$ cat src/rtl/memory_access_controller.sv
// memory_access_controller
// Sequences one word-aligned CPU read or write at a time onto the memory bus.
// An access ends either after a fixed number of cycles, or on MEM_ACK_In with
// a timeout. Completion is reported to the CPU with a one-cycle DONE pulse.
// Failed accesses (misaligned address or timeout) also pulse ERR with DONE.
// Every output is decoded from the state register and the capture registers.
// No output depends combinationally on an input.
module memory_access_controller #(
    parameter int DATAWIDTH_BUS  = 32,
    parameter int USE_ACK        = 0,
    parameter int WAIT_CYCLES    = 1,
    parameter int TIMEOUT_CYCLES = 16
) (
    input  logic                     MEMORY_ACCESS_CONTROLLER_CLOCK_50,
    input  logic                     MEMORY_ACCESS_CONTROLLER_RESET_InHigh,
    input  logic                     CPU_REQ_In,
    input  logic                     CPU_WE_In,
    input  logic [DATAWIDTH_BUS-1:0] CPU_ADDRESS_InBUS,
    input  logic [DATAWIDTH_BUS-1:0] CPU_data_InBUS,
    output logic                     CPU_READY_Out,
    output logic                     CPU_DONE_Out,
    output logic                     CPU_ERR_Out,
    output logic [DATAWIDTH_BUS-1:0] CPU_data_OutBUS,
    output logic [DATAWIDTH_BUS-1:0] MEM_ADDRESS_OutBUS,
    output logic [DATAWIDTH_BUS-1:0] MEM_data_OutBUS,
    output logic                     MEM_RD_Out,
    output logic                     MEM_WR_Out,
    input  logic [DATAWIDTH_BUS-1:0] MEM_data_InBUS,
    input  logic                     MEM_ACK_In
);

    typedef enum logic [1:0] {
        S_IDLE   = 2'd0,
        S_ACCESS = 2'd1,
        S_DONE   = 2'd2,
        S_ERR    = 2'd3
    } state_t;

    localparam logic       ACK_MODE    = (USE_ACK != 0);
    localparam logic [7:0] WAIT_LAST   = 8'(WAIT_CYCLES);
    localparam logic [7:0] TIMEOUT_LST = 8'(TIMEOUT_CYCLES);

    state_t                   r_state;
    logic                     r_we;
    logic [DATAWIDTH_BUS-1:0] r_addr;
    logic [DATAWIDTH_BUS-1:0] r_wdata;
    logic [DATAWIDTH_BUS-1:0] r_rdata;
    logic [7:0]               r_cnt;

    // r_cnt holds the number of ACCESS cycles already completed.
    // w_cnt_cur is therefore the 1-based index of the current ACCESS cycle.
    logic [7:0] w_cnt_cur;
    logic       w_finish;
    logic       w_timeout;
    logic       w_misaligned;

    assign w_cnt_cur    = r_cnt + 8'd1;
    assign w_misaligned = (CPU_ADDRESS_InBUS[1:0] != 2'b00);
    assign w_finish     = ACK_MODE ? MEM_ACK_In : (w_cnt_cur == WAIT_LAST);
    assign w_timeout    = ACK_MODE && (w_cnt_cur == TIMEOUT_LST);

    // Request capture, access sequencing and read-data latch.
    always_ff @(posedge MEMORY_ACCESS_CONTROLLER_CLOCK_50) begin
        if (MEMORY_ACCESS_CONTROLLER_RESET_InHigh) begin
            r_state <= S_IDLE;
            r_we    <= 1'b0;
            r_addr  <= '0;
            r_wdata <= '0;
            r_rdata <= '0;
            r_cnt   <= 8'd0;
        end else begin
            case (r_state)
                S_IDLE: begin
                    if (CPU_REQ_In) begin
                        r_we    <= CPU_WE_In;
                        r_addr  <= CPU_ADDRESS_InBUS;
                        r_wdata <= CPU_data_InBUS;
                        r_cnt   <= 8'd0;
                        r_state <= w_misaligned ? S_ERR : S_ACCESS;
                    end
                end
                S_ACCESS: begin
                    r_cnt <= w_cnt_cur;
                    // An acknowledge takes priority over a coincident timeout.
                    if (w_finish) begin
                        if (!r_we) begin
                            r_rdata <= MEM_data_InBUS;
                        end
                        r_state <= S_DONE;
                    end else if (w_timeout) begin
                        r_state <= S_ERR;
                    end
                end
                S_DONE:  r_state <= S_IDLE;
                S_ERR:   r_state <= S_IDLE;
                default: r_state <= S_IDLE;
            endcase
        end
    end

    assign CPU_READY_Out      = (r_state == S_IDLE);
    assign CPU_DONE_Out       = (r_state == S_DONE) || (r_state == S_ERR);
    assign CPU_ERR_Out        = (r_state == S_ERR);
    assign CPU_data_OutBUS    = r_rdata;
    assign MEM_ADDRESS_OutBUS = r_addr;
    assign MEM_data_OutBUS    = r_wdata;
    assign MEM_RD_Out         = (r_state == S_ACCESS) && !r_we;
    assign MEM_WR_Out         = (r_state == S_ACCESS) && r_we;

endmodule

$ cat config.mk
export PLATFORM = asap7
export DESIGN_NAME = memory_access_controller
export DESIGN_NICKNAME = d
export VERILOG_FILES = /design/src/rtl/memory_access_controller.sv
export SDC_FILE = /design/constraint.sdc
export NUM_CORES = 1
export LEC_CHECK = 0
export BUFFER_PORTS_ARGS = -buffer_cell BUFx2_ASAP7_75t_R
export CAP_MARGIN = 20
export CORE_ASPECT_RATIO = 0.7
export CORE_UTILIZATION = 52
export CORNER = WC
export CTS_BUF_LIST = BUFx8_ASAP7_75t_R BUFx16f_ASAP7_75t_R
export CTS_CLUSTER_DIAMETER = 5
export CTS_CLUSTER_SIZE = 28
export DETAILED_ROUTE_END_ITERATION = 12
export GPL_ROUTABILITY_DRIVEN = 0
export PLACE_DENSITY = 0.91
export SETUP_SLACK_MARGIN = 40.0
export SYNTH_ARGS = -nofsm -noshare
export SYNTH_HDL_FRONTEND = slang
export SYNTH_SLANG_ARGS = --single-unit
$ cat constraint.sdc
# times in ps, capacitances in fF
create_clock -name MEMORY_ACCESS_CONTROLLER_CLOCK_50 -period 430 [get_ports MEMORY_ACCESS_CONTROLLER_CLOCK_50]
set_clock_uncertainty 10 [all_clocks]
set_input_delay 21.5 -clock MEMORY_ACCESS_CONTROLLER_CLOCK_50 [delete_from_list [all_inputs] [get_ports MEMORY_ACCESS_CONTROLLER_CLOCK_50]]
set_output_delay 21.5 -clock MEMORY_ACCESS_CONTROLLER_CLOCK_50 [all_outputs]
set_load 2 [all_outputs]
==> parameters.txt, run 1 <==
Parameter                              Value

Setup path
  Data required time of the worst path    a little under 500 ps
  Crit start category    flip-flop
  Cell chain of the critical path    BUFx2 > OR5x2 > NOR2x1 > AND4x1 > OA31x2
  Worst path arrival time    around 440 ps
  Reg-to-Reg Start    r_cnt[3]$_SDFFE_PP0P_
  Slowest cell on the critical path    OR5x2_ASAP7_75t_R
  Critical setup path kind    reg -> reg
  Startpoint of the worst setup timing path    r_cnt[3]$_SDFFE_PP0P_
  Crit path buf inv count    1
  Cell family with most CP delay    simple AND/OR/NAND/NOR gates
  Highest fanout seen on the critical path    4
  Peak per-stage delay on the critical path    about 98 ps
  Crit end category    flip-flop

Floorplan
  Die outline height    approximately 12 µm
  Area of the die    roughly 200 µm²
  Starting density of the core    0.537
  Core area    approximately 140 µm²
  Row count    36
  Chip width    about 16 µm
  Ports placed on the boundary    202

Timing
  Final hold violation count    0
  Max transition margin    0.512
  Clock period minus worst slack    382 ps
  Ratio of final minimum period to clock period    0.888
  Setup-violating endpoint count in the final report    0
  Transition at the pin with the smallest max-transition slack    ~160 ps
  RSZ-0062 raised after global routing    no
  Hold_ws    4.85 ps
  F_max    2.62 GHz
  Setup_tns    0 ps
  Final count of pins violating max slew    0

Layout
  Layout overhead on the synthesized area    21.5%
  Layout cell share with drive strength beyond 1    0.609
  Total of fill cells in the finished design    slightly above 600
  Final net count    between 800 and 900
  Ant diodes    0

Logic synthesis
  Main synth FF type    DFFHQNx1_ASAP7_75t_R
  Post-synthesis register bit count    about 110
  Distinct cell type count of the synthesized netlist    29
  Most instantiated library cell after synthesis    DFFHQNx1_ASAP7_75t_R
  Synth top cells by count    107 x DFFHQNx1_ASAP7_75t_R, 104 x INVx1_ASAP7_75t_R, 99 x BUFx2_ASAP7_75t_R, 98 x OA211x2_ASAP7_75t_R, 66 x AO21x1_ASAP7_75t_R
  Cell taking the most area after synthesis    DFFHQNx1_ASAP7_75t_R
  Top-area cell type share of the netlist area    0.421
  Sequential fraction of the synthesis area    0.421
  Yosys warning count    1
  Synth Net Count    696
  Leading cell types by total area after synthesis    DFFHQNx1_ASAP7_75t_R 42%, OA211x2_ASAP7_75t_R 15%, BUFx2_ASAP7_75t_R 9.7%, AO21x1_ASAP7_75t_R 7.8%, BUFx6f_ASAP7_75t_R 7.5%
  Share of flip-flops with an asynchronous set or reset after synthesis    0
  Post-Syn Instances    595
  Mean instance size in the synthesized netlist    between 0.1 and 0.15 µm²
  Area of the mapped netlist    74.1 µm²

Clocking
  Clock edge transition at the registers on the reported setup and hold paths    around 31 ps
  Clock sink count    around 110
  TritonCTS clock tree    done
  Maximum buffer depth of the clock tree    2
  H-Tree Level Count    3
  CTS buffer count    9
  Master cell of the clock root buffer    BUFx8_ASAP7_75t_R
  Clock network latency to the later pin of the worst-skew pair    just under 80 ps

Route
  Final routed wirelength across all metal layers    between 1500 and 2000 µm
  Wire length on M4    216 µm
  Number of nets with antenna violations after routing    0
  Wl on M2    a little over 600 µm
  Number of detailed-routing iterations run before antenna repair    4
  DRC viols    0
  Detailed-routed wire length on M3    790 µm
  Vias after detailed routing    5774
  Wirelength per Cell    a little under 2 µm
  Per-cell via count in the routed design    approximately 6.7
  First-iteration detailed-routing DRC count    roughly 110

Power
  Switching power as a share of total power    0.259
  Design internal power    approximately 440 µW
  Sw power    between 150 and 200 µW
  Power share of the combinational group    0.256
  Worst supply voltage drop on vdd    approximately 2400 µV
  Clock group share of total power    0.293
  Power density over cell area    6580 nW/µm²
  Sequential share of power    0.451
  Total leakage power    approximately 1200 nW

Run
  Max_cap viols    0

Place
  Quantity of I/O buffers inserted on ports    200
  Sum of net half-perimeters after detailed placement    1130 µm

GRT
  Overall overflow remaining after global route    0
  Total routing resource utilization after global routing    0.104
  Global-route wire length before repair    between 2000 and 3000 µm
  Number of global-route vias before repair    about 5700
  Pin count of the biggest net entering global routing    between 60 and 70

Min path
  Class of the worst hold path    in -> reg
  Worst hold start    CPU_data_InBUS[9]

Status
  Status    finished clean
## state kept, by name, summed over array words and instances, names as in the netlist
| signal | cells |
|---|---|
| CPU_data_OutBUS | 32 |
| MEM_ADDRESS_OutBUS | 32 |
| MEM_data_OutBUS | 32 |
| r_cnt | 8 |
| r_state | 2 |
| r_we | 1 |
## timing repair
item,4_1_cts,5_1_grt
hold buffers,99,0
resized for setup,4,0
setup endpoints to repair,33,33
pin swaps,0,1
cloned,0,1
setup buffers,1,5
endpoints found under the hold margin,103,0
## worst min-delay path, delay by kind of cell
kind,cells,cell delay (ps)
compound gates,1,46
buf+inv,2,49
## layout make-up
| class | count | area, µm² | share of cell area |
|---|---|---|---|
| Clock buffer | 12 | 2.54 | 0.0282 |
| Sequential cell | 107 | 31.2 | 0.347 |
| Timing Repair Buffer | 321 | 23.8 | 0.264 |
| Inverter | 105 | 4.65 | 0.0517 |
| Tap cell | 72 | 2.10 | 0.0233 |
| Multi-Input combinational cell | 245 | 25.5 | 0.283 |
| Clock inverter | 3 | 0.248 | 0.00275 |
## worst paths after layout
check                                     to  slack (ps)  depth (start not counted)
max                    r_cnt[7]$_SDFFE_PP0P_          48                          5
min          MEM_data_OutBUS[9]$_SDFFE_PP0P_           5                          3
max reg2reg            r_cnt[7]$_SDFFE_PP0P_          48                          5
min reg2reg            r_cnt[3]$_SDFFE_PP0P_         115                          2
## kinds of logic (layout without fill, tap and decap cells)
| kind of cell | count (synthesis) | after routing | synth area share |
|---|---|---|---|
| AOI/OAI and AO/OA | 177 | 177 | 0.255 |
| DFF | 107 | 107 | 0.421 |
| and+or+nand+nor | 67 | 68 | 0.0877 |
| buffers and inverters | 244 | 441 | 0.237 |
## power groups by stage
stage,Combinational (mW),Clock [mW],Sequential [mW]
after floorplan,0.125,0,0.275
after global placement,0.134,0,0.276
after detailed placement,0.136,0,0.276
after CTS,0.149,0.176,0.267
after global routing,0.159,0.181,0.268
final,0.152,0.174,0.267
## per-layer routing
layer  track usage  up-vias  part of all wire
M1               -     2247                 -
M7               0        -                 0
M4          0.0469      112              0.13
M3           0.207      450              0.46
M6               0        0                 0
M2           0.216     2965              0.36
M5          0.0368        0             0.054
## placed cells by master (no fill, tap or decap), types with 4 or more instances in the layout
cell	instances
AND3x1_ASAP7_75t_R	4
AO21x1_ASAP7_75t_R	66
AOI21x1_ASAP7_75t_R	4
BUFx2_ASAP7_75t_R	312
BUFx8_ASAP7_75t_R	9
DFFHQNx1_ASAP7_75t_R	107
INVx1_ASAP7_75t_R	103
NAND2x1_ASAP7_75t_R	5
NOR2x1_ASAP7_75t_R	4
OA211x2_ASAP7_75t_R	98
OA21x2_ASAP7_75t_R	5
OR2x2_ASAP7_75t_R	33
OR3x1_ASAP7_75t_R	5
## through the flow
stage	util	setup WS [ps]	total power, mW	instances	instance area [µm²]
2_1_floorplan	-	33.8	0.400	595	74.1
3_3_place_gp	0.575	34.5	0.409	744	79.4
3_5_place_dp	0.575	30.5	0.412	744	79.4
4_1_cts	0.649	32.9	0.593	859	89.6
5_1_grt	0.652	39.9	0.608	865	90.0
6_report	0.652	48.1	0.593	865	90.0
No activity file was read; power rests on OpenSTA's default activity.
==> run 2, diff against run 1 <==
BUFFER_PORTS_ARGS = -buffer_cell BUFx4_ASAP7_75t_R   (was -buffer_cell BUFx2_ASAP7_75t_R)
clock period = 360 ps   (was 430 ps; I/O delays follow)
==> parameters.txt, run 2 (synthesis results as in run 1) <==
Parameter                              Value

Status
  Status    finished with violations (was finished clean)
  Violations in the final reports    negative setup slack

Layout
  Layout overhead on the synthesized area    41.2% (was 21.5%)
  Layout cell share with drive strength beyond 1    0.638 (was 0.609)
  Total of fill cells in the finished design    554 (was 604)
  Non-Filler Cell Area, Final    105 µm² (was 90.0 µm²)
  Commonest cells after routing, fill and taps aside    195 x BUFx4_ASAP7_75t_R, 121 x BUFx2_ASAP7_75t_R, 107 x DFFHQNx1_ASAP7_75t_R (was 312 x BUFx2_ASAP7_75t_R, 107 x DFFHQNx1_ASAP7_75t_R, 103 x INVx1_ASAP7_75t_R)
  Area used by sequential logic in the layout    31.2 µm² (unchanged)
  Final Instance Count excl. Fillers    915 (was 865)
  Most common cell after layout, fill and taps aside    BUFx4_ASAP7_75t_R (was BUFx2_ASAP7_75t_R)
  Final net count    940 (was 890)
  Ant diodes    0 (unchanged)
  Area used by multi-input combinational logic    25.7 µm² (was 25.5 µm²)

Setup path
  Critical setup path kind    reg -> reg (unchanged)
  Data required time of the worst path    411 ps (was 483 ps)
  Crit start category    flip-flop (unchanged)
  Worst path arrival time    420 ps (was 435 ps)
  Crit end category    flip-flop (unchanged)
  Cell chain of the critical path    AND4x1 > AND5x2 > BUFx6f > OR2x2 > OA211x2 (was BUFx2 > OR5x2 > NOR2x1 > AND4x1 > OA31x2)
  Slowest cell on the critical path    DFFHQNx1_ASAP7_75t_R (was OR5x2_ASAP7_75t_R)
  Highest fanout seen on the critical path    10 (was 4)
  Peak per-stage delay on the critical path    85 ps (was 98 ps)

GRT
  Total routing resource utilization after global routing    0.118 (was 0.104)
  Pin count of the biggest net entering global routing    39 (was 61)
  Global-route wire length before repair    2980 µm (was 2660 µm)
  Overall overflow remaining after global route    0 (unchanged)
  Number of global-route vias before repair    5949 (was 5669)

Timing
  Ratio of final minimum period to clock period    1.03 (was 0.888)
  Max transition margin    0.635 (was 0.512)
  Setup-violating endpoint count in the final report    50 (was 0)
  Setup_tns    -192 ps (was 0 ps)
  Clock period minus worst slack    370 ps (was 382 ps)
  Worst path setup slack after routing    -9.65 ps (was 48.1 ps)
  RSZ-0062 raised after global routing    yes (was no)
  Final hold violation count    0 (unchanged)
  F_max    2.71 GHz (was 2.62 GHz)
  Hold_ws    8.81 ps (was 4.85 ps)
  Transition at the pin with the smallest max-transition slack    117 ps (was 156 ps)
  Final count of pins violating max slew    0 (unchanged)

Floorplan
  Die outline height    12.0 µm (unchanged)
  Row count    36 (unchanged)
  Ports placed on the boundary    202 (unchanged)
  Core area    138 µm² (unchanged)
  Starting density of the core    0.537 (unchanged)
  Area of the die    195 µm² (unchanged)
  Chip width    16.3 µm (unchanged)

Clocking
  Maximum buffer depth of the clock tree    2 (unchanged)
  TritonCTS clock tree    done (unchanged)
  Master cell of the clock root buffer    BUFx8_ASAP7_75t_R (unchanged)
  Clock sink count    107 (unchanged)
  H-Tree Level Count    3 (unchanged)
  Clock edge transition at the registers on the reported setup and hold paths    28 ps (was 31 ps)
  CTS buffer count    9 (unchanged)
  Clock network latency to the later pin of the worst-skew pair    80 ps (was 79 ps)

Route
  DRC viols    0 (unchanged)
  Number of detailed-routing iterations run before antenna repair    4 (unchanged)
  Detailed-routed wire length on M3    967 µm (was 790 µm)
  Final routed wirelength across all metal layers    2000 µm (was 1720 µm)
  First-iteration detailed-routing DRC count    131 (was 109)
  Wirelength per Cell    2.18 µm (was 1.98 µm)
  Wl on M2    654 µm (was 616 µm)
  Per-cell via count in the routed design    6.73 (was 6.68)
  Wire length on M4    275 µm (was 216 µm)
  Vias after detailed routing    6156 (was 5774)
  Number of nets with antenna violations after routing    0 (unchanged)

Power
  Worst supply voltage drop on vdd    2650 µV (was 2400 µV)
  Total leakage power    1580 nW (was 1170 nW)
  Power density over cell area    7440 nW/µm² (was 6580 nW/µm²)

Run
  Max_cap viols    0 (unchanged)

Place
  Placed cell area    87.1 µm² (was 79.4 µm²)
  Sum of net half-perimeters after detailed placement    1240 µm (was 1130 µm)
  Worst slack at placement    -11.8 ps (was 30.5 ps)
  Post-Place Cells    760 (was 744)
  Quantity of I/O buffers inserted on ports    200 (unchanged)

Min path
  Class of the worst hold path    in -> reg (unchanged)
run 2: changes by cell type in the layout (fill, tap and decap cells not counted), moves of 2 or more:
cell                 previous run  this run
AND2x2_ASAP7_75t_R              2         0
AND2x4_ASAP7_75t_R              0         2
BUFx12f_ASAP7_75t_R             0        15
BUFx2_ASAP7_75t_R             312       121
BUFx3_ASAP7_75t_R               3         7
BUFx4_ASAP7_75t_R               0       195
BUFx5_ASAP7_75t_R               2         0
BUFx6f_ASAP7_75t_R              3        32
NAND2x1_ASAP7_75t_R             5         2
NAND2x2_ASAP7_75t_R             0         3
run 2: final timing paths:
path	startpoint	to	slack, ps	depth (start not counted)
max	r_cnt[3]$_SDFFE_PP0P_	CPU_data_OutBUS[27]$_SDFFE_PP0P_	-10	5
min	MEMORY_ACCESS_CONTROLLER_RESET_InHigh	r_cnt[6]$_SDFFE_PP0P_	9	4
max reg2reg	r_cnt[3]$_SDFFE_PP0P_	CPU_data_OutBUS[27]$_SDFFE_PP0P_	-10	5
min reg2reg	r_cnt[4]$_SDFFE_PP0P_	r_cnt[4]$_SDFFE_PP0P_	124	3
run 2: area by class of cell:
class                      instances  area share
multi-input combinational        244       0.246
tap                               72      0.0201
sequential                       107       0.298
inverter                         105      0.0449
timing repair buffer             372       0.365
clock inverter                     3     0.00237
clock buffer                      12      0.0242
run 2: per-layer routing:
layer,part of all wire,up-vias,GRT usage
M1,-,2345,-
M2,0.33,3189,0.239
M3,0.48,498,0.241
M4,0.14,124,0.0561
M5,0.049,0,0.0407
M6,0,0,0
M7,0,-,0
run 2: what timing repair did:
item	in CTS	in global routing
cloned	9	6
pin swaps	13	14
hold buffers	99	0
setup buffers	18	8
setup endpoints to repair	110	112
resized for setup	56	37
hold endpoints to repair	103	0
run 2: critical path, delay by kind of cell, from the launching register on:
kind | cells | cell delay (ps)
DFF | 1 | 85
and+or+nand+nor | 3 | 171
buffers and inverters | 1 | 43
AOI/OAI and AO/OA | 1 | 39
run 2: per-stage QoR:
step	power, mW	util
floorplan	0.496	-
global placement	0.518	0.631
detailed placement	0.522	0.631
CTS	0.763	0.739
global route	0.796	0.758
finish	0.779	0.758
run 2: power by group:
part	internal, mW	total, mW	leakage [nW]	switching [mW]
Clock	0.114	0.210	54.8	0.0964
Sequential	0.312	0.320	292	0.00749
Combinational	0.154	0.249	1240	0.0939
==> run 3, diff against run 2 <==
SKIP_LAST_GASP = 1   (was default)
==> parameters.txt, run 3 (synthesis results as in run 1) <==
Parameter                              Value

Route
  Number of nets with antenna violations after routing    0 (unchanged)
  First-iteration detailed-routing DRC count    148 (was 131)
  Wirelength per Cell    2.18 µm (about the same)
  Wire length on M4    272 µm (was 275 µm)
  Top sig layer    M5 (unchanged)
  DRC viols    0 (unchanged)
  Detailed-routed wire length on M3    963 µm (was 967 µm)
  Vias after detailed routing    6184 (was 6156)
  Number of detailed-routing iterations run before antenna repair    4 (unchanged)
  Wl on M2    661 µm (was 654 µm)
  Final routed wirelength across all metal layers    2000 µm (about the same)
  Per-cell via count in the routed design    6.76 (was 6.73)

Layout
  Layout overhead on the synthesized area    41.1% (was 41.2%)
  Most common cell after layout, fill and taps aside    BUFx4_ASAP7_75t_R (unchanged)
  Total of fill cells in the finished design    553 (was 554)
  Layout cell share with drive strength beyond 1    0.638 (unchanged)
  Ant diodes    0 (unchanged)
  Commonest cells after routing, fill and taps aside    195 x BUFx4_ASAP7_75t_R, 121 x BUFx2_ASAP7_75t_R, 107 x DFFHQNx1_ASAP7_75t_R (unchanged)
  Final net count    940 (unchanged)

Clocking
  Clock sink count    107 (unchanged)
  H-Tree Level Count    3 (unchanged)
  CTS buffer count    9 (unchanged)
  Clock edge transition at the registers on the reported setup and hold paths    29 ps (was 28 ps)
  Master cell of the clock root buffer    BUFx8_ASAP7_75t_R (unchanged)
  TritonCTS clock tree    done (unchanged)
  Clock network latency to the later pin of the worst-skew pair    79 ps (was 80 ps)
  Maximum buffer depth of the clock tree    2 (unchanged)

Setup path
  Peak per-stage delay on the critical path    96 ps (was 85 ps)
  Crit end category    flip-flop (unchanged)
  Slowest cell on the critical path    OR5x2_ASAP7_75t_R (was DFFHQNx1_ASAP7_75t_R)
  Crit path buf inv count    1 (unchanged)
  Critical setup path kind    reg -> reg (unchanged)
  Worst path arrival time    419 ps (was 420 ps)
  Crit start category    flip-flop (unchanged)
  Cell chain of the critical path    BUFx3 > OR5x2 > NOR2x1 > AND4x1 > OA31x2 (was AND4x1 > AND5x2 > BUFx6f > OR2x2 > OA211x2)
  Data required time of the worst path    410 ps (was 411 ps)
  Highest fanout seen on the critical path    4 (was 10)
  Cell family with most CP delay    simple AND/OR/NAND/NOR gates (unchanged)

GRT
  Overall overflow remaining after global route    0 (unchanged)
  Total routing resource utilization after global routing    0.118 (about the same)
  Number of global-route vias before repair    5951 (was 5949)
  Global-route wire length before repair    2990 µm (was 2980 µm)
  Pin count of the biggest net entering global routing    39 (unchanged)

Timing
  Final count of pins violating max slew    0 (unchanged)
  Setup-violating endpoint count in the final report    45 (was 50)
  Final hold violation count    0 (unchanged)
  RSZ-0062 raised after global routing    yes (unchanged)
  Clock period minus worst slack    369 ps (was 370 ps)
  Setup_tns    -148 ps (was -192 ps)
  Transition at the pin with the smallest max-transition slack    117 ps (about the same)
  Ratio of final minimum period to clock period    1.02 (was 1.03)
  Worst path setup slack after routing    -8.90 ps (was -9.65 ps)
  Max transition margin    0.634 (was 0.635)
  F_max    2.71 GHz (about the same)

Floorplan
  Area of the die    195 µm² (unchanged)
  Row count    36 (unchanged)
  Core area    138 µm² (unchanged)
  Starting density of the core    0.537 (unchanged)
  Ports placed on the boundary    202 (unchanged)
  Chip width    16.3 µm (unchanged)
  Die outline height    12.0 µm (unchanged)

Status
  Status    finished with violations (unchanged)
  Violations in the final reports    negative setup slack (unchanged)

Power
  Worst supply voltage drop on vdd    2620 µV (was 2650 µV)
  Power density over cell area    7440 nW/µm² (about the same)
  Total leakage power    1580 nW (about the same)
  Pwr Total    779 µW (about the same)

Place
  Worst slack at placement    -11.8 ps (unchanged)
  Quantity of I/O buffers inserted on ports    200 (unchanged)
  Sum of net half-perimeters after detailed placement    1240 µm (unchanged)

Min path
  Class of the worst hold path    in -> reg (unchanged)

Run
  Max_cap viols    0 (unchanged)
## run 3: cell count changes in the layout (fill, tap and decap cells not counted)
cell	before	now
BUFx4f_ASAP7_75t_R	2	4
BUFx6f_ASAP7_75t_R	32	30
## run 3: cell type report
cell class	count	area, µm²	share of cell area
Multi-Input combinational cell	244	25.7	0.246
Timing Repair Buffer	372	38.1	0.364
Clock buffer	12	2.54	0.0243
Sequential cell	107	31.2	0.298
Tap cell	72	2.10	0.0201
Clock inverter	3	0.248	0.00237
Inverter	105	4.69	0.0449
## run 3: worst reg2reg max path, stage by stage (launching register included)
cell and delay, ps:
DFFHQNx1_ASAP7_75t_R 86, BUFx3_ASAP7_75t_R 37, OR5x2_ASAP7_75t_R 96, NOR2x1_ASAP7_75t_R 29, AND4x1_ASAP7_75t_R 50, OA31x2_ASAP7_75t_R 41
## run 3: path summary, 6_finish.rpt
path                                                            start                       to  slack [ps]  cells after the start
worst max-delay path                            r_cnt[1]$_SDFFE_PP0P_    r_cnt[7]$_SDFFE_PP0P_          -9                      5
worst min-delay path            MEMORY_ACCESS_CONTROLLER_RESET_InHigh  r_state[1]$_SDFFE_PP0P_          13                      3
worst max register to register                  r_cnt[1]$_SDFFE_PP0P_    r_cnt[7]$_SDFFE_PP0P_          -9                      5
worst min register to register                  r_cnt[4]$_SDFFE_PP0P_    r_cnt[4]$_SDFFE_PP0P_         124                      3
## run 3: repair_timing
item | 4_1_cts | 5_1_grt
cloned | 9 | 6
hold buffers | 99 | 0
setup endpoints to repair | 110 | 112
pin swaps | 13 | 13
endpoints found under the hold margin | 103 | 0
setup buffers | 18 | 8
resized for setup | 56 | 35
## run 3: report_power, final
group	switching, mW	internal [mW]	total, mW
logic	0.0940	0.154	0.249
registers	0.00752	0.312	0.320
clock network	0.0962	0.114	0.210
## run 3: stage by stage
step,utilization,std cells,hold WS [ps],area [µm²]
final,0.758,915,13.1,105
after global routing,0.758,915,8.35,105
after CTS,0.739,901,10.8,102
after detailed placement,0.631,760,50.1,87.1
after global placement,0.631,760,50.0,87.1
after floorplan,-,595,44.3,77.0
## run 3: metal layers
metal  global-route usage  vias to the layer above
M3                  0.241                      512
M1                      -                     2345
M2                  0.238                     3204
M6                      0                        0
M7                      0                        -
M4                 0.0561                      123
M5                 0.0407                        0
